Note: the PDK is modified. The flow below ran on IHP SG13G2 with a modified .lib file, in which the cells' delays, pin capacitances and power were randomly rescaled. The results are therefore not those of the original IHP SG13G2. The other PDK files (.lef, .gds, wire RC) are unchanged.

**config.mk**
```make
export PLATFORM = ihp-sg13g2
export DESIGN_NAME = serial_adder_n
export DESIGN_NICKNAME = d
export VERILOG_FILES = /design/src/rtl/serial_adder_n_pkg.sv /design/src/rtl/serial_adder_n_chunk.sv /design/src/rtl/serial_adder_n.sv
export SDC_FILE = /design/constraint.sdc
export NUM_CORES = 1
export LEC_CHECK = 0
export BUFFER_PORTS_ARGS = -buffer_cell sg13g2_buf_2
export CORE_ASPECT_RATIO = 0.8
export CORE_MARGIN = 35
export CORE_UTILIZATION = 50
export DETAILED_ROUTE_END_ITERATION = 16
export LIB_FILES = /design/modified/sg13g2_stdcell_typ_1p20V_25C.lib
export PLACE_DENSITY = 0.84
export SLEW_MARGIN = 20
export SYNTH_ARGS = -nofsm -noshare
export SYNTH_HDL_FRONTEND = slang
export SYNTH_SLANG_ARGS = --single-unit
```
**constraint.sdc**
```tcl
create_clock -name clk -period 1 [get_ports clk]
set_clock_uncertainty 0.05 [all_clocks]
set_input_delay 0.2 -clock clk [delete_from_list [all_inputs] [get_ports clk]]
set_output_delay 0.2 -clock clk [all_outputs]
set_load 0.03 [all_outputs]
```
**src/rtl/serial_adder_n_pkg.sv**
```systemverilog
// Shared definitions for the serial adder.
//   sa_state_e : 2-bit FSM encoding (IDLE=0, RUN=1, DONE=2)
//   clog2      : ceiling log2, used to size the chunk counter
package serial_adder_n_pkg;

  typedef enum logic [1:0] {
    SA_IDLE = 2'd0,
    SA_RUN  = 2'd1,
    SA_DONE = 2'd2
  } sa_state_e;

  function automatic int clog2(input int v);
    int r;
    int x;
    r = 0;
    x = v - 1;
    while (x > 0) begin
      r = r + 1;
      x = x >> 1;
    end
    return r;
  endfunction

endpackage

```
**src/rtl/serial_adder_n_chunk.sv**
```systemverilog
// adder_chunk: combinational ripple of CHUNK full-adder cells.
//   a, b : CHUNK-bit operand slices
//   ci   : carry in
//   s    : CHUNK-bit sum slice
//   co   : carry out of the top cell
module adder_chunk #(
  parameter int CHUNK = 1
) (
  input  logic [CHUNK-1:0] a,
  input  logic [CHUNK-1:0] b,
  input  logic             ci,
  output logic [CHUNK-1:0] s,
  output logic             co
);

  logic [CHUNK:0] c;

  assign c[0] = ci;

  for (genvar i = 0; i < CHUNK; i++) begin : g_fa
    assign s[i]   = a[i] ^ b[i] ^ c[i];
    assign c[i+1] = (a[i] & b[i]) | (c[i] & (a[i] ^ b[i]));
  end

  assign co = c[CHUNK];

endmodule

```
**src/rtl/serial_adder_n.sv**
```systemverilog
// serial_adder_n: multi-cycle adder, CHUNK bits per clock with a registered
// carry. sum/cout = a + b + cin (unsigned, WIDTH bits + carry-out).
//   clk, rst : clock, synchronous active-high reset
//   start    : request, honoured only in IDLE or DONE
//   a, b, cin: operands, latched when start is accepted
//   busy     : high while adding (RUN)
//   done     : one-cycle pulse when sum/cout have just been updated
//   sum, cout: last result, held until the next completion or reset
// WIDTH >= 2 and WIDTH % CHUNK == 0 are assumed.
module serial_adder_n
  import serial_adder_n_pkg::*;
#(
  parameter int WIDTH = 8,
  parameter int CHUNK = 1
) (
  input  logic             clk,
  input  logic             rst,
  input  logic             start,
  input  logic [WIDTH-1:0] a,
  input  logic [WIDTH-1:0] b,
  input  logic             cin,
  output logic             busy,
  output logic             done,
  output logic [WIDTH-1:0] sum,
  output logic             cout
);

  localparam int N  = WIDTH / CHUNK;
  localparam int CW = clog2(N) + 1;

  sa_state_e        state, state_nxt;
  logic [WIDTH-1:0] a_sr, b_sr, part;
  logic             carry;
  logic [CW-1:0]    cnt;

  logic [CHUNK-1:0] ch_s;
  logic             ch_co;
  logic [WIDTH-1:0] ch_ext, part_nxt;
  logic             last, accept;

  adder_chunk #(.CHUNK(CHUNK)) u_chunk (
    .a  (a_sr[CHUNK-1:0]),
    .b  (b_sr[CHUNK-1:0]),
    .ci (carry),
    .s  (ch_s),
    .co (ch_co)
  );

  // Result bits enter from the MSB side so after N steps the low chunk
  // computed first has reached bit 0. Written as shifts so CHUNK==WIDTH
  // needs no special case.
  assign ch_ext   = WIDTH'(ch_s);
  assign part_nxt = (part >> CHUNK) | (ch_ext << (WIDTH - CHUNK));

  assign last   = (cnt == CW'(N - 1));
  assign accept = start && (state == SA_IDLE || state == SA_DONE);

  always_comb begin
    state_nxt = state;
    case (state)
      SA_IDLE: if (start) state_nxt = SA_RUN;
      SA_RUN:  if (last)  state_nxt = SA_DONE;
      SA_DONE: state_nxt = start ? SA_RUN : SA_IDLE;
      default: state_nxt = SA_IDLE;
    endcase
  end

  always_ff @(posedge clk) begin
    if (rst) begin
      state <= SA_IDLE;
      a_sr  <= '0;
      b_sr  <= '0;
      part  <= '0;
      carry <= 1'b0;
      cnt   <= '0;
      sum   <= '0;
      cout  <= 1'b0;
    end else begin
      state <= state_nxt;
      if (accept) begin
        a_sr  <= a;
        b_sr  <= b;
        carry <= cin;
        part  <= '0;
        cnt   <= '0;
      end else if (state == SA_RUN) begin
        a_sr  <= a_sr >> CHUNK;
        b_sr  <= b_sr >> CHUNK;
        carry <= ch_co;
        part  <= part_nxt;
        cnt   <= cnt + CW'(1);
        if (last) begin
          sum  <= part_nxt;
          cout <= ch_co;
        end
      end
    end
  end

  assign busy = (state == SA_RUN);
  assign done = (state == SA_DONE);

endmodule
```
**ihp-sg13g2_excerpts/config.mk**
```make
# Some lines of ihp-sg13g2/config.mk
# The design's config.mk overrides what is set with ?=.
export DONT_USE_CELLS += \
sg13g2_lgcp_1 \
sg13g2_sighold \
sg13g2_slgcp_1 \
sg13g2_dfrbp_2
export CORE_MARGIN ?= 17.5
export PLACE_DENSITY ?= 0.65
export MIN_ROUTING_LAYER    ?= Metal2
export MAX_ROUTING_LAYER    ?= Metal5
```
**ihp-sg13g2_excerpts/tech.lef**
```lef
# Some lines of ihp-sg13g2/lef/sg13g2_tech.lef
LAYER Metal1
  TYPE ROUTING ;
  DIRECTION HORIZONTAL ;
  PITCH 0.42 ;
  WIDTH 0.16 ;
END Metal1
LAYER Metal2
  TYPE ROUTING ;
  DIRECTION VERTICAL ;
  PITCH 0.48 ;
  WIDTH 0.20 ;
END Metal2
LAYER Metal3
  TYPE ROUTING ;
  DIRECTION HORIZONTAL ;
  PITCH 0.42 ;
  WIDTH 0.20 ;
END Metal3
LAYER Metal4
  TYPE ROUTING ;
  DIRECTION VERTICAL ;
  PITCH 0.48 ;
  WIDTH 0.20 ;
END Metal4
LAYER Metal5
  TYPE ROUTING ;
  DIRECTION HORIZONTAL ;
  PITCH 0.42 ;
  WIDTH 0.20 ;
END Metal5
# Some lines of ihp-sg13g2/lef/sg13g2_stdcell.lef
SITE CoreSite
  CLASS CORE ;
  SIZE 0.48 BY 3.78 ;
END CoreSite
```
**ihp-sg13g2_excerpts/setRC.tcl**
```tcl
# Some lines of ihp-sg13g2/setRC.tcl
# Resistance in kohm and capacitance in pF, per um of wire. Final timing uses extracted values instead.
set_layer_rc -layer Metal2 -resistance 2.53519E-03 -capacitance 1.69121E-04
set_layer_rc -layer Metal3 -resistance 1.54329E-03 -capacitance 1.82832E-04
set_layer_rc -layer Metal4 -resistance 6.31424E-04 -capacitance 1.66454E-04
set_layer_rc -layer Metal5 -resistance 6.84051E-04 -capacitance 8.57431E-05
set_wire_rc -signal -resistance 2.07259E-03 -capacitance 1.73072E-04
set_wire_rc -clock -resistance 2.48603E-03 -capacitance 1.44812E-04
```
**ihp-sg13g2_excerpts/modified/cells.lib**
```liberty
/* modified .lib: these are not the original PDK's values */
/* An excerpt, not the whole library; the values are the modified ones that the flow read. It holds,
   for a selection of cell families, the type with the most instances after synthesis of the first
   run. It also covers part of the worst setup path after layout of the first run. Some of that
   path's arcs have their delay table, with only the index points near the path's slews and loads.
   The other tables are samples, cut to their first index points. Everything else is left out. */
/* /design/modified/sg13g2_stdcell_typ_1p20V_25C.lib (modified) */
library (sg13g2_stdcell_typ_1p20V_25C) {
  delay_model : table_lookup;
  capacitive_load_unit (1,pf);
  leakage_power_unit : "1pW";
  time_unit : "1ns";
  voltage_unit : "1V";
  nom_voltage : 1.2;
  power_lut_template (POWER_7x7ds1) {
    variable_1 : input_transition_time;
    variable_2 : total_output_net_capacitance;
  }
  lu_table_template (TIMING_DELAY_7x7ds1) {
    variable_1 : input_net_transition;
    variable_2 : total_output_net_capacitance;
  }
  power_lut_template (passive_POWER_7x1ds1) {
    variable_1 : input_transition_time;
  }
  cell (sg13g2_a21oi_1) {
    area : 9.072;
    cell_leakage_power : 171.716;
    pin (Y) {
      direction : "output";
      function : "!((A1*A2)+B1)";
      timing () {
        related_pin : "A1";
        timing_sense : negative_unate;
        timing_type : combinational;
        cell_rise (TIMING_DELAY_7x7ds1) {
          index_1 ("0.0186, 0.0966");
          index_2 ("0.001, 0.0234");
          values ( \
            "0.0408119, 0.155472", \
            "0.0632036, 0.183711" \
          );
        }
      }
      internal_power () {
        related_pin : "B1";
        rise_power (POWER_7x7ds1) {
          index_1 ("0.0186, 0.0966, 0.174");
          index_2 ("0.001, 0.0234");
          values ( \
            "0.00194021, 0.00232732", \
            "0.00188878, 0.00211201", \
            "0.00202201, 0.00204578" \
          );
        }
      }
    }
    pin (A1) {
      direction : "input";
      capacitance : 0.00343587;
    }
    pin (A2) {
      direction : "input";
      capacitance : 0.00347642;
    }
    pin (B1) {
      direction : "input";
      capacitance : 0.00328125;
    }
  }
  cell (sg13g2_and3_1) {
    area : 12.7008;
    cell_leakage_power : 305.057;
    pin (X) {
      direction : "output";
      function : "(A*B*C)";
      timing () {
        related_pin : "A";
        timing_sense : positive_unate;
        timing_type : combinational;
        cell_rise (TIMING_DELAY_7x7ds1) {
          index_1 ("0.0186, 0.0966");
          index_2 ("0.001, 0.0234, 0.039");
          values ( \
            "0.0665263, 0.122476, 0.155009", \
            "0.090058, 0.146385, 0.179131" \
          );
        }
      }
    }
    pin (A) {
      direction : "input";
      capacitance : 0.00261179;
    }
    pin (B) {
      direction : "input";
      capacitance : 0.00258984;
    }
    pin (C) {
      direction : "input";
      capacitance : 0.00259815;
    }
  }
  cell (sg13g2_buf_1) {
    area : 7.2576;
    cell_leakage_power : 290.134;
    pin (X) {
      direction : "output";
      function : "A";
    }
    pin (A) {
      direction : "input";
      capacitance : 0.00224076;
    }
  }
  cell (sg13g2_buf_8) {
    area : 23.5872;
    pin (X) {
      direction : "output";
      function : "A";
      timing () {
        related_pin : "A";
        timing_sense : positive_unate;
        timing_type : combinational;
        cell_rise (TIMING_DELAY_7x7ds1) {
          index_1 ("0.0186, 0.0966");
          index_2 ("0.001, 0.1872");
          values ( \
            "0.0525182, 0.120988", \
            "0.0880578, 0.157633" \
          );
        }
      }
    }
    pin (A) {
      direction : "input";
      capacitance : 0.00848012;
    }
  }
  cell (sg13g2_dfrbpq_1) {
    area : 48.9888;
    cell_leakage_power : 627.935;
    pin (Q) {
      direction : "output";
      function : "IQ";
    }
    pin (CLK) {
      direction : "input";
      capacitance : 0.00274198;
      internal_power () {
        rise_power (passive_POWER_7x1ds1) {
          index_1 ("0.0186, 0.0966, 0.174");
          values ( \
            "0.00773276, 0.00746235, 0.00748083" \
          );
        }
      }
    }
    pin (D) {
      direction : "input";
      capacitance : 0.00140542;
    }
    pin (RESET_B) {
      direction : "input";
      capacitance : 0.00503579;
    }
    ff (IQ,IQN) {
      clear : "RESET_B'";
      clocked_on : "CLK";
      next_state : "D";
    }
  }
  cell (sg13g2_dfrbpq_2) {
    area : 50.8032;
    pin (Q) {
      direction : "output";
      function : "IQ";
      timing () {
        related_pin : "CLK";
        timing_sense : non_unate;
        timing_type : rising_edge;
        cell_fall (TIMING_DELAY_7x7ds1) {
          index_1 ("0.0186, 0.0966");
          index_2 ("0.001, 0.0468, 0.078");
          values ( \
            "0.173468, 0.238336, 0.274797", \
            "0.212548, 0.277341, 0.313842" \
          );
        }
      }
    }
    pin (CLK) {
      direction : "input";
      capacitance : 0.00275127;
    }
    pin (D) {
      direction : "input";
      capacitance : 0.00140905;
    }
    pin (RESET_B) {
      direction : "input";
      capacitance : 0.00507941;
    }
    ff (IQ,IQN) {
      clear : "RESET_B'";
      clocked_on : "CLK";
      next_state : "D";
    }
  }
  cell (sg13g2_inv_1) {
    area : 5.4432;
    cell_leakage_power : 151.838;
    pin (Y) {
      direction : "output";
      function : "!(A)";
    }
    pin (A) {
      direction : "input";
      capacitance : 0.00243733;
    }
  }
  cell (sg13g2_inv_4) {
    area : 10.8864;
    pin (Y) {
      direction : "output";
      function : "!(A)";
      timing () {
        related_pin : "A";
        timing_sense : negative_unate;
        timing_type : combinational;
        cell_rise (TIMING_DELAY_7x7ds1) {
          index_1 ("0.0186, 0.0966");
          index_2 ("0.001, 0.0936, 0.156");
          values ( \
            "0.0188823, 0.0953828, 0.144432", \
            "0.0351046, 0.143311, 0.194258" \
          );
        }
      }
    }
    pin (A) {
      direction : "input";
      capacitance : 0.00953793;
    }
  }
  cell (sg13g2_nand2_1) {
    area : 7.2576;
    cell_leakage_power : 208.801;
    pin (Y) {
      direction : "output";
      function : "!(A*B)";
      internal_power () {
        related_pin : "B";
        rise_power (POWER_7x7ds1) {
          index_1 ("0.0186, 0.0966, 0.174");
          index_2 ("0.001, 0.0234, 0.039");
          values ( \
            "0.00140025, 0.00150616, 0.00148844", \
            "0.00129074, 0.00140844, 0.00141217", \
            "0.00137425, 0.00136417, 0.00139081" \
          );
        }
      }
    }
    pin (A) {
      direction : "input";
      capacitance : 0.00337654;
    }
    pin (B) {
      direction : "input";
      capacitance : 0.0034844;
    }
  }
  cell (sg13g2_nand2b_2) {
    area : 14.5152;
    pin (Y) {
      direction : "output";
      function : "!(!A_N*B)";
      timing () {
        related_pin : "A_N";
        timing_sense : positive_unate;
        timing_type : combinational;
        cell_fall (TIMING_DELAY_7x7ds1) {
          index_1 ("0.0186, 0.0966");
          index_2 ("0.001, 0.0468");
          values ( \
            "0.068213, 0.152469", \
            "0.0991335, 0.183571" \
          );
        }
      }
    }
    pin (A_N) {
      direction : "input";
      capacitance : 0.00257363;
    }
    pin (B) {
      direction : "input";
      capacitance : 0.00657032;
    }
  }
  cell (sg13g2_nor2_1) {
    area : 7.2576;
    cell_leakage_power : 112.776;
    pin (Y) {
      direction : "output";
      function : "!(A+B)";
      timing () {
        related_pin : "A";
        timing_sense : negative_unate;
        timing_type : combinational;
        cell_rise (TIMING_DELAY_7x7ds1) {
          index_1 ("0.0186, 0.0966");
          index_2 ("0.001, 0.0234, 0.039");
          values ( \
            "0.0419479, 0.172917, 0.262696", \
            "0.0656106, 0.20404, 0.294121" \
          );
        }
      }
    }
    pin (A) {
      direction : "input";
      capacitance : 0.00340556;
    }
    pin (B) {
      direction : "input";
      capacitance : 0.00326935;
    }
  }
  cell (sg13g2_o21ai_1) {
    area : 9.072;
    cell_leakage_power : 233.018;
    pin (Y) {
      direction : "output";
      function : "!((A1+A2)*B1)";
      timing () {
        related_pin : "A1";
        timing_sense : negative_unate;
        timing_type : combinational;
        cell_rise (TIMING_DELAY_7x7ds1) {
          index_1 ("0.0186, 0.0966, 0.174");
          index_2 ("0.001, 0.0234, 0.039");
          values ( \
            "0.0461206, 0.154303, 0.228379", \
            "0.0657903, 0.176662, 0.250934", \
            "0.07858, 0.195798, 0.270341" \
          );
        }
      }
    }
    pin (A1) {
      direction : "input";
      capacitance : 0.00323669;
    }
    pin (A2) {
      direction : "input";
      capacitance : 0.00320698;
    }
    pin (B1) {
      direction : "input";
      capacitance : 0.00308124;
    }
  }
  cell (sg13g2_or3_1) {
    area : 12.7008;
    cell_leakage_power : 292.615;
    pin (X) {
      direction : "output";
      function : "(A+B+C)";
      timing () {
        related_pin : "A";
        timing_sense : positive_unate;
        timing_type : combinational;
        cell_rise (TIMING_DELAY_7x7ds1) {
          index_1 ("0.0186, 0.0966, 0.174");
          index_2 ("0.001, 0.0234, 0.039");
          values ( \
            "0.0451895, 0.0925379, 0.123135", \
            "0.0738094, 0.121434, 0.152003", \
            "0.0932673, 0.141656, 0.172199" \
          );
        }
      }
    }
    pin (A) {
      direction : "input";
      capacitance : 0.00272394;
    }
    pin (B) {
      direction : "input";
      capacitance : 0.00265401;
    }
    pin (C) {
      direction : "input";
      capacitance : 0.00252323;
    }
  }
  cell (sg13g2_tiehi) {
    area : 7.2576;
    cell_leakage_power : 104.519;
    pin (L_HI) {
      direction : "output";
      function : "1";
    }
  }
  cell (sg13g2_xnor2_1) {
    area : 14.5152;
    cell_leakage_power : 278.517;
    pin (Y) {
      direction : "output";
      function : "!(A^B)";
      timing () {
        related_pin : "A";
        timing_sense : non_unate;
        timing_type : combinational;
        cell_rise (TIMING_DELAY_7x7ds1) {
          index_1 ("0.0186, 0.0966, 0.174");
          index_2 ("0.001, 0.0234");
          values ( \
            "0.0669072, 0.22929", \
            "0.100783, 0.268857", \
            "0.121828, 0.303031" \
          );
        }
      }
    }
    pin (A) {
      direction : "input";
      capacitance : 0.00528448;
    }
    pin (B) {
      direction : "input";
      capacitance : 0.00478301;
    }
  }
}
```
(results with the modified .lib)
After elaboration in Yosys (flattened, before gate mapping). Index checks and enable logic that the tools add are counted.

Register bits: 40. Bits in latches: 0. Memory bits (writable): 0. Memory bits (read-only): 0. Bits of input ports: 20. Output and inout bits: 11. Logic and storage cells: 38. Memories: 0.

$add $sub $neg: 1. Multipliers: 0. Divide/modulo/power cells: 0. Magnitude comparators: 0. Eq/ne operators: 5. Shift operators: 0. Muxes and demuxes: 10. Bitwise logic cells: 7. Reductions and logical operators: 7.

Operator list (count): 8-bit 2-to-1 mux (4); 7-bit by 8-bit bitwise OR with 8-bit output (1); 2-bit case mux with 3 select lines (1); 4-bit by 1-bit adder with 4-bit output (second input constant) (1); 4-bit by 3-bit == test with 1-bit output (second input constant) (1); 2-bit 2-to-1 mux (2); 1-bit 2-to-1 mux (3); 3-bit AND reduction (1); 1-bit AND (2); 2-bit by 1-bit == test with 1-bit output (second input constant) (1); 2-bit == test (second input constant) (1); 2-bit logical NOT (1); 2-bit by 1-bit != test with 1-bit output (second input constant) (1); 2-bit != test (second input constant) (1); 2-bit AND reduction (1); 2-bit nonzero test (1); 2-bit OR reduction (1); 1-bit XOR (2); 1-bit logical AND (1); 1-bit logical OR (1); 1-bit NOT (1); 1-bit bitwise OR (1).

Logic depth before layout (Yosys ltp). Gate-level depths: netlist of the first run.

Word-level depth: 5. Mapped depth: 6. Mapped depth without buffers: 5.

Modules after synthesis. From an unflattened synthesis of the first run, not the netlist that was laid out.

Cells, all modules: 194. Area total of the unflattened synthesis: 3409.2 um^2.

Modules (own cells, without submodules): serial_adder_n (times used 1, cells each 189, area an instance 3356.6 um^2, sequential area each 1910.6 um^2); adder_chunk (times used 1, cells each 5, area an instance 52.6 um^2, sequential area each 0.0 um^2).

Least setup slack after synthesis of the first run. No wires, ideal clock.

Path type: reg2reg. Start: reg state[1]. End: reg cout. Setup time: 0.130 ns. Data arrival time: 0.762 ns. Required time: 0.820 ns. Slack: 0.057 ns. Cell stages (with the launch flop): 6. Path buffers: 1. Clock period less this slack: 0.943 ns. Path through: dfrbpq_1 nand2b_2 buf_4 nor3_2 and3_1 nor3_2.

Longest elaborated chain between the ends: 5. Elaborated cells on any way between the ends: 7. Classes of those cells: eq/ne (2); bitwise (1); reduce/logical (4).

RTL lines: start, declared (RTL line serial_adder_n.sv:31) `sa_state_e state, state_nxt;`; start signal, assigned (RTL line serial_adder_n.sv:79) `state <= state_nxt;`; 2-bit == test or 2-bit logical NOT (tied branches) (RTL line serial_adder_n.sv:56) `assign accept = start && (state == SA_IDLE || state == SA_DONE);`; 1-bit logical OR (RTL line serial_adder_n.sv:56); 1-bit logical AND (RTL line serial_adder_n.sv:56); 1-bit NOT (no source line); 3-bit AND reduction (no source line) *; end signal, assigned (RTL line serial_adder_n.sv:94) `cout <= ch_co;`; end, declared (RTL line serial_adder_n.sv:25) `output logic cout`.

Every way passes the cells marked *; elsewhere a longest branch is shown, timed or not. A chain may end at the register's enable or synchronous reset.

Worst setup path in the final report of the first run.
Start: reg state[1]. End: out busy.

Longest elaborated chain between the ends: 1.

RTL lines: 2-bit by 1-bit == test with 1-bit output (RTL line serial_adder_n.sv:100) `assign busy = (state == SA_RUN);`; end, declared (RTL line serial_adder_n.sv:22) `output logic busy,`.

Every way passes these cells.

Use of the excerpt's cells after synthesis of the first run.
Instances and area: nand2_1 (count 46, area of all instances 333.8 um^2); dfrbpq_1 (count 39, area of all instances 1910.6 um^2); a21oi_1 (count 31, area of all instances 281.2 um^2); buf_1 (count 7, area of all instances 50.8 um^2); o21ai_1 (count 6, area of all instances 54.4 um^2); nor2_1 (count 6, area of all instances 43.5 um^2); xnor2_1 (count 3, area of all instances 43.5 um^2); inv_1 (count 2, area of all instances 10.9 um^2); nand2b_2 (count 1, area of all instances 14.5 um^2); and3_1 (count 1, area of all instances 12.7 um^2); or3_1 (count 1, area of all instances 12.7 um^2); tiehi (count 1, area of all instances 7.3 um^2); other types (13) (count 36, area of all instances 393.1 um^2); all cells (count 180, area of all instances 3169.2 um^2).

Worst setup path after layout of the first run, arc by arc. Extracted parasitics: loads include the wires, and delays are computed at the effective capacitance, not at the whole load.

Path type: reg2out. Launch clock arrival: 0.2078 ns.

Arc by arc: dfrbpq_2 (pins CLK to Q, edges rise to fall, input wire delay 0.0000 ns, input transition 0.0376 ns, fanout 4, load 0.0168 pF, arc delay 0.2052 ns); nand2b_2 (pins A_N to Y, edges fall to fall, input wire delay 0.0002 ns, input transition 0.0401 ns, fanout 2, load 0.0158 pF, arc delay 0.1038 ns); inv_4 (pins A to Y, edges fall to rise, input wire delay 0.0002 ns, input transition 0.0513 ns, fanout 2, load 0.0148 pF, arc delay 0.0390 ns); buf_8 (pins A to X, edges rise to rise, input wire delay 0.0002 ns, input transition 0.0311 ns, fanout 7, load 0.0410 pF, arc delay 0.0726 ns); buf_8 (pins A to X, edges rise to rise, input wire delay 0.0010 ns, input transition 0.0311 ns, fanout 1, load 0.0333 pF, arc delay 0.0699 ns).

Data arrival time: 0.7006 ns. Required time: 0.7500 ns. Slack: 0.0494 ns.

(results with the modified .lib)
==> reports/summary.md, run 1 <==
The maximum clock frequency is 1050 MHz. Synthesized area per cell: 17.6 µm². The detailed-placement wirelength estimate came out at 4760 µm. For the pin with the worst max-slew slack, the measured transition is 0.157 ns. For this run, the register share of the synthesized area comes to 60.3%.

The post-route worst hold slack is 0.0928 ns, and the number of remaining DRC errors is 0. The detail route stage leaves a number of antenna-violating nets equal to 0. The detailed router put a total of 3550 µm of wire on Metal2. Before antenna repair, the detailed router went through 4 iterations.

In this run, placement finished with an instance count of 264. Input and output buffers added on the ports amount to 30. Of the total synthesized cell area, the portion taken by XOR and XNOR cells is 2.29%. The die extent in x is 159 µm, and the total number of vias is 1457. Across every metal layer, demand over resource in global routing totals 3.80%. The area share of the leading cell type in the synthesized netlist came out at 60.3%. The logs give 0 for the number of maximum-capacitance constraint violations and 0 for the count of antenna diodes in the layout.

The tools report the max-fanout violation count as 0. The cell area after synthesis is 3170 µm², and the count of endpoints failing setup in the final report is 0. The arrival time reported for the critical path endpoint was 0.70 ns.

Summed over all instances, the cell type with the most area after synthesis is sg13g2_dfrbpq_1. The run finished with clean final reports. The maximum fanout encountered on the critical timing path works out to 7. The areal power density over the cells was 580 nW/µm².

The count of non-filler cells in the finished layout was 276. The class of the worst hold path was primary input to flip-flop. Measured against its own limit, the worst slew margin works out to 93.7%. After synthesis, the cell types taking the most area are sg13g2_dfrbpq_1 60%, sg13g2_nand2_1 11%, sg13g2_a21oi_1 8.9%.

TritonCTS built the clock tree. The floorplan has 18 rows. The flow inserted 0 tap cells.

Dividing the detail-routed wire length by the instance count gives 21.9 µm. The logs give 0 for the total count of hold-check failures in the final report and 173 µm for the wire length on Metal4. For the leakage power of the design, the log shows 255 nW.

The first routing iteration left 69 violations. For the setup slack of the critical path after layout, the log shows 0.0494 ns. The worst vdd rail ir drop was 0.00396 V; the shortest clock period the worst path allows after layout was 0.951 ns.

The wire length on Metal3 is 2340 µm. The layout has 314 filler cells. The tools report the clock tree root buffer cell as sg13g2_buf_4.

The tools report the total number of yosys warnings as 1. For this design the top-level I/O count stands at 31. The initial utilization of the core area, before any placement, comes to 52.5%.

The most used flip-flop cell after synthesis is sg13g2_dfrbpq_1. Summing the areas of all compound-gate instances in the mapped netlist gives 16.5% of the synthesized area. The run gives 0 as the max-slew violation count. The part of the cycle the worst path needs was 95.1%; the area of the core region was 6040 µm². The floorplan step defined a die boundary enclosing 22500 µm². For the total wirelength of the detailed-routed design, the log shows 6060 µm. Entering global routing, the biggest net connects 9 pins.

The worst setup path is captured at a primary output. The share of cells above drive strength 1 was 22.5%. Ranked by instance count, the synthesized netlist is headed by 46 x sg13g2_nand2_1, 39 x sg13g2_dfrbpq_1, 31 x sg13g2_a21oi_1, 16 x sg13g2_a22oi_1, 7 x sg13g2_buf_1. The classification of the worst setup path was flip-flop to primary output. Relative to the synthesized area, the layout overhead comes to 28.5%. The data required time at the worst endpoint is 0.75 ns. For the count of mapped cells out of synthesis, the log shows 180. The worst setup path is launched from a flip-flop. For the utilization after layout, the log shows 67.4%. Clock-pin slew was measured on the worst setup and hold paths at 0.04 ns.

CTS built an H-tree with a depth of 3. The total overflow left after global routing is 0. TritonCTS created 9 clock buffers. Before CTS, the worst setup slack after placement is 0.0328 ns. At the end of the flow, the number of nets in the layout was 297. The floorplan step set the die height to 141 µm. Yosys instantiated no cell more often than sg13g2_nand2_1. The first global-routing pass estimated 9500 µm of wire.

The number of distinct standard cells referenced by the synthesized netlist was 25; the post-synthesis sequential element count was 39. For the worst-skew pair, the clock arrives at the later sink with an insertion delay of 0.21 ns. In this run the deepest clock path goes through 2 buffers. The via density per instance was 5.28. Initial antenna violation count: 0. After synthesis, the largest family of logic cells by area is simple AND/OR/NAND/NOR gates. The portion of netlist area occupied by mux cells was 0%; the total clock sinks was 39. The post-synthesis simple-gate area fraction is 17.2%, and the final RePlAce weighted congestion is 0.485.

The run gives 1521 as the number of global-route vias before repair.
worst paths after layout:
| check | start | end | slack, ns | cells after the start |
|---|---|---|---|---|
| min | rst | b_sr[1] | 0.09 | 2 |
| min reg2reg | sum[7] | sum[7] | 0.24 | 2 |
| max reg2reg | state[1] | cout | 0.05 | 6 |
| max | state[1] | busy | 0.05 | 4 |
what timing repair did:
action                     CTS  global route
hold buffers                 0             0
pin swaps                    0             1
setup endpoints to repair    2            27
setup buffers                2             0
cloned                       0             0
gates resized for setup      3             8
worst max-delay path: stages, from the launching register on:
cell and delay [ns]:
sg13g2_dfrbpq_2 0.21, sg13g2_nand2b_2 0.10, sg13g2_inv_4 0.04, sg13g2_buf_8 0.07, sg13g2_buf_8 0.07
registers in the layout (all words and copies together) (netlist names):
name,flops
state,2
cnt,4
a_sr,8
part,7
b_sr,8
sum,8
carry,1
cout,1
logic make-up (layout without fill, tap and decap cells):
| family | Yosys count | after routing |
|---|---|---|
| and+or+nand+nor | 67 | 67 |
| AOI/OAI and AO/OA | 54 | 54 |
| DFF | 39 | 39 |
| buffers and inverters | 14 | 72 |
| xor gates and xnor gates | 5 | 5 |
| other | 1 | 39 |
stage by stage:
| stage | TNS [ns] | instance area (µm²) | power, mW |
|---|---|---|---|
| 6_report | 0 | 4070 | 2.36 |
| 5_1_grt | -0.0190 | 4070 | 2.47 |
| 4_1_cts | 0 | 4050 | 2.37 |
| 3_5_place_dp | 0 | 3880 | 1.77 |
| 3_3_place_gp | 0 | 3880 | 1.76 |
| 2_1_floorplan | 0 | 3450 | 1.69 |
cell type report:
type / count / area [µm²] / area share, %
inverters: 3 / 21.8 / 0.535
tie cells: 39 / 283 / 6.95
clock buffers: 10 / 140 / 3.43
flip-flops and latches: 39 / 1910 / 47.0
multi-input cells: 126 / 1140 / 28.0
repair buffers: 59 / 573 / 14.1
where the power goes:
group | switching (mW) | total, mW | internal, mW
logic | 0.142 | 0.224 | 0.0823
registers | 0.0217 | 1.55 | 1.52
clock network | 0.339 | 0.594 | 0.254
layer usage:
metal   vias to the layer above  part of all wire, %  GRT usage (%)
Metal5                        -                    0              0
Metal4                        0                  2.9              0
Metal3                       29                   39           5.40
Metal2                      623                   59           10.4
Metal1                      805                    -              -
layout by cell type (no fill, tap or decap):
| cell | netlist | layout |
|---|---|---|
| sg13g2_inv_1 | 2 | 2 |
| sg13g2_xor2_1 | 2 | 2 |
| sg13g2_a22oi_1 | 16 | 16 |
| sg13g2_xnor2_1 | 3 | 3 |
| sg13g2_nor2_2 | 2 | 2 |
| sg13g2_a221oi_1 | 1 | 1 |
| sg13g2_buf_1 | 7 | 15 |
| sg13g2_or2_1 | 1 | 1 |
| sg13g2_or3_1 | 1 | 1 |
| sg13g2_buf_8 | 0 | 3 |
| sg13g2_buf_2 | 3 | 38 |
| sg13g2_tiehi | 1 | 39 |
| sg13g2_nor2b_1 | 3 | 3 |
| sg13g2_dfrbpq_1 | 39 | 37 |
| sg13g2_nand2b_2 | 1 | 1 |
| sg13g2_o21ai_1 | 6 | 6 |
| sg13g2_and2_1 | 1 | 1 |
| sg13g2_and3_1 | 1 | 1 |
| sg13g2_a21oi_1 | 31 | 31 |
| sg13g2_nand2_1 | 46 | 46 |
| sg13g2_buf_4 | 1 | 13 |
| sg13g2_dfrbpq_2 | 0 | 2 |
| sg13g2_nand2b_1 | 1 | 1 |
| sg13g2_nor2_1 | 6 | 6 |
| sg13g2_inv_4 | 0 | 1 |
| sg13g2_nand3_1 | 2 | 2 |
| sg13g2_nor3_2 | 2 | 2 |
Note: power is estimated with default switching activity, not from simulation.
==> run 2, diff against run 1 <==
--- a/config.mk
+++ b/config.mk
@@ -5,9 +5,10 @@
 export SDC_FILE = /design/constraint.sdc
 export NUM_CORES = 1
 export LEC_CHECK = 0
+export ABC_AREA = 1
 export BUFFER_PORTS_ARGS = -buffer_cell sg13g2_buf_2
 export CORE_ASPECT_RATIO = 0.8
-export CORE_MARGIN = 35
+export CORE_MARGIN = 20
 export CORE_UTILIZATION = 50
 export DETAILED_ROUTE_END_ITERATION = 16
 export LIB_FILES = /design/modified/sg13g2_stdcell_typ_1p20V_25C.lib
(results with the modified .lib)
==> reports/summary.md, run 2 <==
The run finished with clean final reports. Latest clock arrival within the worst-skew pair: 0.21 ns (about the same). The part of the cycle the worst path needs is 95.3% (+0.29 points). For the number of global-route vias before repair, the log shows 1519 (-0.13%). The total global-route track usage is 5.73% (+1.9 points). The die extent in x is 129 µm (-19%). The run gives 0 (unchanged) as the max-fanout violation count. The depth of the CTS H-tree is 3 (unchanged), and the number of port buffers is 30 (unchanged).

The tools report the leakage power of the design as 258 nW (+1.4%). The logs give 0 (unchanged) for the count of antenna diodes in the layout and 1.00 ns (+0.30 ns) for the arrival time reported for the critical path endpoint. The utilization after layout was 68.0% (+0.57 points); the wire length on Metal3 was 2300 µm (-1.8%). The tools report the length of routed wiring on Metal2 as 3240 µm (-8.7%). The tools report the number of rows in the core area as 18 (unchanged). The starting utilization of the core area is 52.9% (+0.39 points). The shortest clock period the worst path allows after layout was 0.953 ns (+0.00290 ns); the count of endpoints failing setup in the final report was 0 (unchanged). The total count of hold-check failures in the final report came out at 0 (unchanged). The maximum fanout encountered on the critical timing path is 7 (unchanged), and the max-slew violation count is 0 (unchanged). The total number of vias was 1476 (+1.3%). The detailed-placement wirelength estimate is 4350 µm (-8.6%), and the worst hold path depth is 3 (+1). The number of nets in the layout is 304 (+2.4%).

Clock tree synthesis selected as its root buffer the cell sg13g2_buf_4. The logs give 106 µm (-39%) for the wire length on Metal4 and 14400 µm² (-36%) for the overall die area. The area share of the leading cell type in the synthesized netlist is 59.8% (-0.45 points). The area of the core region is 6040 µm² (unchanged). Classification of the worst setup path: flip-flop to flip-flop. The transition time at the pin with the least slew margin was 0.199 ns (+0.0424 ns); the final RePlAce weighted congestion was 0.481 (-0.87%). Most common flop cell mapped by yosys: sg13g2_dfrbpq_1.

Yosys instantiated no cell more often than sg13g2_dfrbpq_1. The number of detailed-routing iterations run before antenna repair was 4 (unchanged). For the placed instance count, the log shows 269 (+1.9%).

The run gives 0 (unchanged) as the remaining antenna violation count after routing. In this run the worst hold path is classified as primary input to flip-flop. The layout overhead on the synthesized area is 28.6%, and the sequential area share after synthesis is 59.8% (-0.45 points). The run gives 0.0140 ns (-0.0188 ns) as the minimum setup slack after placement. The deepest clock path buffer count came out at 2 (unchanged). Wire length of the first global-routing pass: 9010 µm (-5.1%). The count of mapped cells out of synthesis was 189 (+5.0%). The share of cells above drive strength 1 works out to 23.0% (+0.50 points).

The run gives 5640 µm (-6.9%) as the total wirelength of the detailed-routed design. The maximum clock frequency was 1050 MHz (-0.30%); the initial detailed-routing violation count was 56 (-19%). TritonCTS built the clock tree. The setup TNS after final layout is 0 ns (unchanged).

Sort of element at the end of the critical path: a flip-flop. The post-route worst hold slack was 0.127 ns (+0.0347 ns). The post-synthesis sequential element count came out at 39 (unchanged). The synthesized area per cell is 16.9 µm² (-4.1%). The clock edge transition at the registers on the reported setup and hold paths was 0.04 ns (about the same).

The number of CTS-inserted buffers is 9 (unchanged), and the count of non-filler cells in the finished layout is 283 (+2.5%). After synthesis, the cell types taking the most area are sg13g2_dfrbpq_1 60%, sg13g2_a21oi_1 6.5%, sg13g2_nand2_1 5.7%. The number of primary I/O pins was 31 (unchanged).

Leaving out fill and tap cells, the most frequent cell in the layout is sg13g2_tiehi. The stage delay of the slowest cell on the critical path came out at 0.18 ns (-0.03 ns). The top cell type by total area after synthesis was sg13g2_dfrbpq_1.

The tools report the number of distinct standard cells referenced by the synthesized netlist as 20 (-20%). By count the netlist is led by 39 x sg13g2_dfrbpq_1, 25 x sg13g2_nand2_1, 23 x sg13g2_a21oi_1, 20 x sg13g2_o21ai_1. The total number of yosys warnings is 1 (unchanged), and the via density per instance is 5.22 (-1.2%). In the final layout, the registers with the most flip-flops are a_sr (8), b_sr (8), sum (8). The total of hold buffers inserted after clock tree synthesis came out at 0 (unchanged).

The signal on the critical path passes through inv_2 > nand2_2 > inv_4 > nand2_2 > nor2_2 > inv_8 > buf_4 > nor2_2 > nor2_1. The die outline height is 111 µm (-21%), and the areal power density over the cells is 578 nW/µm² (-0.30%). The run gives 0 (unchanged) as the number of well-tap cells placed.

Setup repair after global routing could not meet its margin everywhere. The largest net degree at the start of global routing was 9 (unchanged); the total clock sinks was 39 (unchanged). The number of maximum-capacitance constraint violations was 0 (unchanged); the average routed wire per standard cell was 19.9 µm (-9.2%).

The top cell types in the final layout, fill and taps aside, are 39 x sg13g2_tiehi, 38 x sg13g2_dfrbpq_1, 32 x sg13g2_buf_2. Worst-case reg-to-reg path depth: 9 (+3). STA classifies the critical path startpoint as a flip-flop. The tools report the setup slack of the critical path after layout as 0.0465 ns (-0.00290 ns). Worst slew slack as a fraction of its limit: 92.0% (-1.7 points).

The cell with the largest stage delay on the worst path is sg13g2_dfrbpq_1. For the cell area after synthesis, the log shows 3190 µm² (+0.74%). The initial antenna violation count was 0 (unchanged); the aggregate global routing overflow was 0 (unchanged). The logs give 0 (unchanged) for the number of remaining DRC errors and 1.04 ns (+0.29 ns) for the data required time at the worst endpoint. The worst vdd rail ir drop came out at 0.00462 V (+17%).
[run 2: cell count changes after synthesis, sizes merged, moves of 8 or more]
cell	delta
nand2	-19
nor2	+17
inv	+15
o21ai	+14
a21oi	-8
[run 2: final timing paths]
check        slack (ns)     start      end
max                0.05  state[1]   sum[5]
min reg2reg        0.24    cnt[3]   cnt[3]
max reg2reg        0.05  state[1]   sum[5]
min                0.13      b[7]  b_sr[7]
[run 2: kinds of logic (layout without fill, tap and decap cells)]
family | Yosys count | after routing | share of synthesized area [%]
AND/OR/NAND/NOR | 64 | 64 | 16.6
AO/OA/AOI/OAI | 59 | 59 | 17.7
flip-flops | 39 | 39 | 59.8
buffers and inverters | 26 | 82 | 5.68
other | 1 | 39 | 0.227
[run 2: critical path: cells and delay by family, from the launching register on]
family / cells / cell delay [ns]
buffers and inverters: 4 / 0.26
DFF: 1 / 0.18
and+or+nand+nor: 5 / 0.34
[run 2: metal layers]
metal	track usage (%)	share of wire, %
Metal2	14.8	57
Metal4	0	1.9
Metal5	0	0
Metal3	8.74	41
[run 2: cell type report]
type | instances | area (µm²)
timing repair buffer | 54 | 553
sequential | 39 | 1910
tie | 39 | 283
clock buffer | 10 | 140
fill | 307 | 1930
inverter | 18 | 125
multi-input combinational | 123 | 1090
[run 2: where the power goes]
part	switching (mW)	total, mW	internal [mW]
clock	0.332	0.587	0.254
sequential	0.0299	1.56	1.53
combinational	0.145	0.226	0.0814
total	0.507	2.38	1.87
[run 2: timing repair]
item	CTS	global route
gates resized for setup	4	6
setup endpoints to repair	2	12
pin swaps	0	1
setup buffers	0	4
hold endpoints to repair	0	0
[run 2: stage by stage]
| step | power (mW) | cell area, µm² |
|---|---|---|
| floorplan | 1.70 | 3470 |
| global placement | 1.78 | 3880 |
| detailed placement | 1.78 | 3880 |
| CTS | 2.39 | 4040 |
| global route | 2.49 | 4110 |
| finish | 2.38 | 4110 |
==> run 3, diff against run 2 <==
--- a/config.mk
+++ b/config.mk
@@ -9,10 +9,10 @@
 export BUFFER_PORTS_ARGS = -buffer_cell sg13g2_buf_2
 export CORE_ASPECT_RATIO = 0.8
 export CORE_MARGIN = 20
-export CORE_UTILIZATION = 50
+export CORE_UTILIZATION = 55
 export DETAILED_ROUTE_END_ITERATION = 16
 export LIB_FILES = /design/modified/sg13g2_stdcell_typ_1p20V_25C.lib
-export PLACE_DENSITY = 0.84
+export PLACE_DENSITY = 0.87
 export SLEW_MARGIN = 20
 export SYNTH_ARGS = -nofsm -noshare
 export SYNTH_HDL_FRONTEND = slang
==> constraint.sdc (replaced) <==
create_clock -name clk -period 1.02 [get_ports clk]
set_clock_uncertainty 0.05 [all_clocks]
set_input_delay 0.204 -clock clk [delete_from_list [all_inputs] [get_ports clk]]
set_output_delay 0.204 -clock clk [all_outputs]
set_load 0.03 [all_outputs]
(results with the modified .lib)
==> reports/summary.md, run 3 (synthesis gave the netlist of run 2 again) <==
The latest clock arrival within the worst-skew pair is 0.21 ns (about the same). Number of maximum-capacitance constraint violations: 0 (unchanged). The library cell used most frequently in the layout, excluding fill and tap cells, is sg13g2_tiehi.

For the number of detailed-routing iterations run before antenna repair, the log shows 4 (unchanged). The run gives 0.00345 V (-25%) as the worst vdd rail ir drop. The final RePlAce weighted congestion was 0.492 (+2.3%); the number of well-tap cells placed was 0 (unchanged). The max-fanout violation count was 0 (unchanged). The tools report the area of the core region as 5460 µm² (-9.6%).

The flow ran to the end, and the final reports show no timing, DRC or antenna violations. Die outline height: 108 µm (-3.0%). The class of the worst hold path was primary input to flip-flop.

The tools report the total wirelength of the detailed-routed design as 5650 µm (+0.12%). The arrival time reported for the critical path endpoint was 1.00 ns (about the same); the part of the cycle the worst path needs was 95.6% (+0.28 points). STA classifies the critical path endpoint as a flip-flop. The tree is rooted in a sg13g2_buf_4. The run gives 0 (unchanged) as the aggregate global routing overflow. For the total clock sinks, the log shows 39 (unchanged).

For the number of CTS-inserted buffers, the log shows 9 (unchanged). The tools report the setup TNS after final layout as 0 ns (unchanged). In the final layout, the registers with the most flip-flops are a_sr (8), b_sr (8), sum (8). The largest net degree at the start of global routing was 9 (unchanged). The transition time at the pin with the least slew margin works out to 0.177 ns (-0.0228 ns).

The run gives 3 (unchanged) as the depth of the CTS H-tree. TritonCTS built the clock tree. The logs give 0 (unchanged) for the number of remaining DRC errors and 1030 MHz (-2.2%) for the maximum clock frequency. The deepest clock path buffer count is 2 (unchanged), and the number of port buffers is 30 (unchanged). The run gives 1527 (+0.53%) as the number of global-route vias before repair. Cell repeated most along the worst path: sg13g2_nand2_2.

The total global-route track usage was 5.96% (+0.22 points); the data required time at the worst endpoint was 1.05 ns (about the same). The tools report the remaining antenna violation count after routing as 0 (unchanged). The run gives 1090 µm² (unchanged) as the area of the multi-input gates. The total power is 2.32 mW (-2.5%).

Count of endpoints failing setup in the final report: 0 (unchanged). The leakage power of the design was 195 nW (-24%); the initial antenna violation count was 0 (unchanged). The logs give 268 (-0.37%) for the placed instance count and 4280 µm (-1.8%) for the detailed-placement wirelength estimate. The tools report the total count of hold-check failures in the final report as 0 (unchanged).

The wire length of the first global-routing pass was 9040 µm (+0.24%). The tools report the number of nets in the layout as 300 (-1.3%). The cell with the largest stage delay on the worst path is sg13g2_dfrbpq_1. The logs give 73.4% (+5.4 points) for the utilization after layout and 267 (-13%) for the count of filler cells inserted in the layout.

The areal power density over the cells works out to 578 nW/µm² (about the same). In the layout the commonest cells are 39 x sg13g2_tiehi, 38 x sg13g2_dfrbpq_1, 35 x sg13g2_buf_2. The clock edge transition at the registers on the reported setup and hold paths works out to 0.04 ns (about the same).

The tools report the number of rows in the core area as 17 (-1). Walking the worst path, the cells encountered are inv_2 > nand2_2 > inv_4 > nand2_2 > nor2_2 > buf_4 > o21ai_1 > nor2_1. The number of primary I/O pins came out at 31 (unchanged).

The worst slew slack as a fraction of its limit was 93.0% (+0.91 points). The tools report the starting utilization of the core area as 58.5% (+5.6 points). The shortest clock period the worst path allows after layout is 0.975 ns (+0.0219 ns), and the share of cells above drive strength 1 is 22.9% (-0.029 points).

The count of non-filler cells in the finished layout is 279 (-1.4%). The setup path with the least slack is of type flip-flop to flip-flop. The max-slew violation count was 0 (unchanged).

The initial detailed-routing violation count was 74 (+32%); the maximum fanout encountered on the critical timing path was 8 (+1). The die extent in x was 125 µm (-3.2%). The layout overhead on the synthesized area is 25.5%. The overall die area came out at 13500 µm² (-6.1%). Average routed wire per standard cell: 20.2 µm (+1.6%). The total number of vias is 1456 (-1.4%), and the via density per instance is 5.22 (about the same). The total of hold buffers inserted after clock tree synthesis was 0 (unchanged); the count of antenna diodes in the layout was 0 (unchanged). The stage delay of the slowest cell on the critical path was 0.19 ns (about the same). The area occupied by registers came out at 1910 µm² (unchanged).

The startpoint type of the worst setup path was a flip-flop.
[run 3: area by class of cell]
cell class | instances | area share (%)
repair buffers | 50 | 11.4
clock buffers | 10 | 3.49
flip-flops and latches | 39 | 47.7
tie cells | 39 | 7.07
multi-input cells | 123 | 27.3
inverters | 18 | 3.03
[run 3: critical path: cells and delay by family, from the launching register on]
family | cells | cell delay [ns]
DFF | 1 | 0.19
AOI/OAI and AO/OA | 1 | 0.05
buffers and inverters | 3 | 0.23
and+or+nand+nor | 4 | 0.31
[run 3: path summary, 6_finish.rpt]
| path | slack (ns) | depth (start not counted) | start | endpoint |
|---|---|---|---|---|
| setup / recovery | 0.04 | 8 | state[1] | cout |
| hold / removal | 0.12 | 2 | rst | b_sr[5] |
| hold reg to reg | 0.24 | 2 | cnt[3] | cnt[3] |
| setup reg to reg | 0.04 | 8 | state[1] | cout |
[run 3: per-layer routing]
metal	global-route usage, %	wire, µm
Metal5	0	0
Metal2	15.5	3180
Metal4	0	131
Metal3	9.04	2340
[run 3: repair_timing]
item / 4_1_cts / 5_1_grt
endpoints found under the setup margin: 1 / 14
setup buffers: 0 / 1
pin swaps: 0 / 1
gates resized for setup: 2 / 7
[run 3: power breakdown]
group / internal [mW] / switching [mW]
Clock: 0.250 / 0.333
Sequential: 1.50 / 0.0279
Combinational: 0.0646 / 0.138
Total: 1.82 / 0.500
[run 3: through the flow]
step / setup WS (ns) / hold slack [ns] / area [µm²]
after detailed placement: 0.0397 / 0.228 / 3820
final: 0.0446 / 0.120 / 4010
after global placement: 0.0817 / 0.227 / 3820
after floorplan: 0.141 / 0.208 / 3470
after global routing: -0.0116 / 0.120 / 4010
after CTS: 0.0141 / 0.115 / 3970
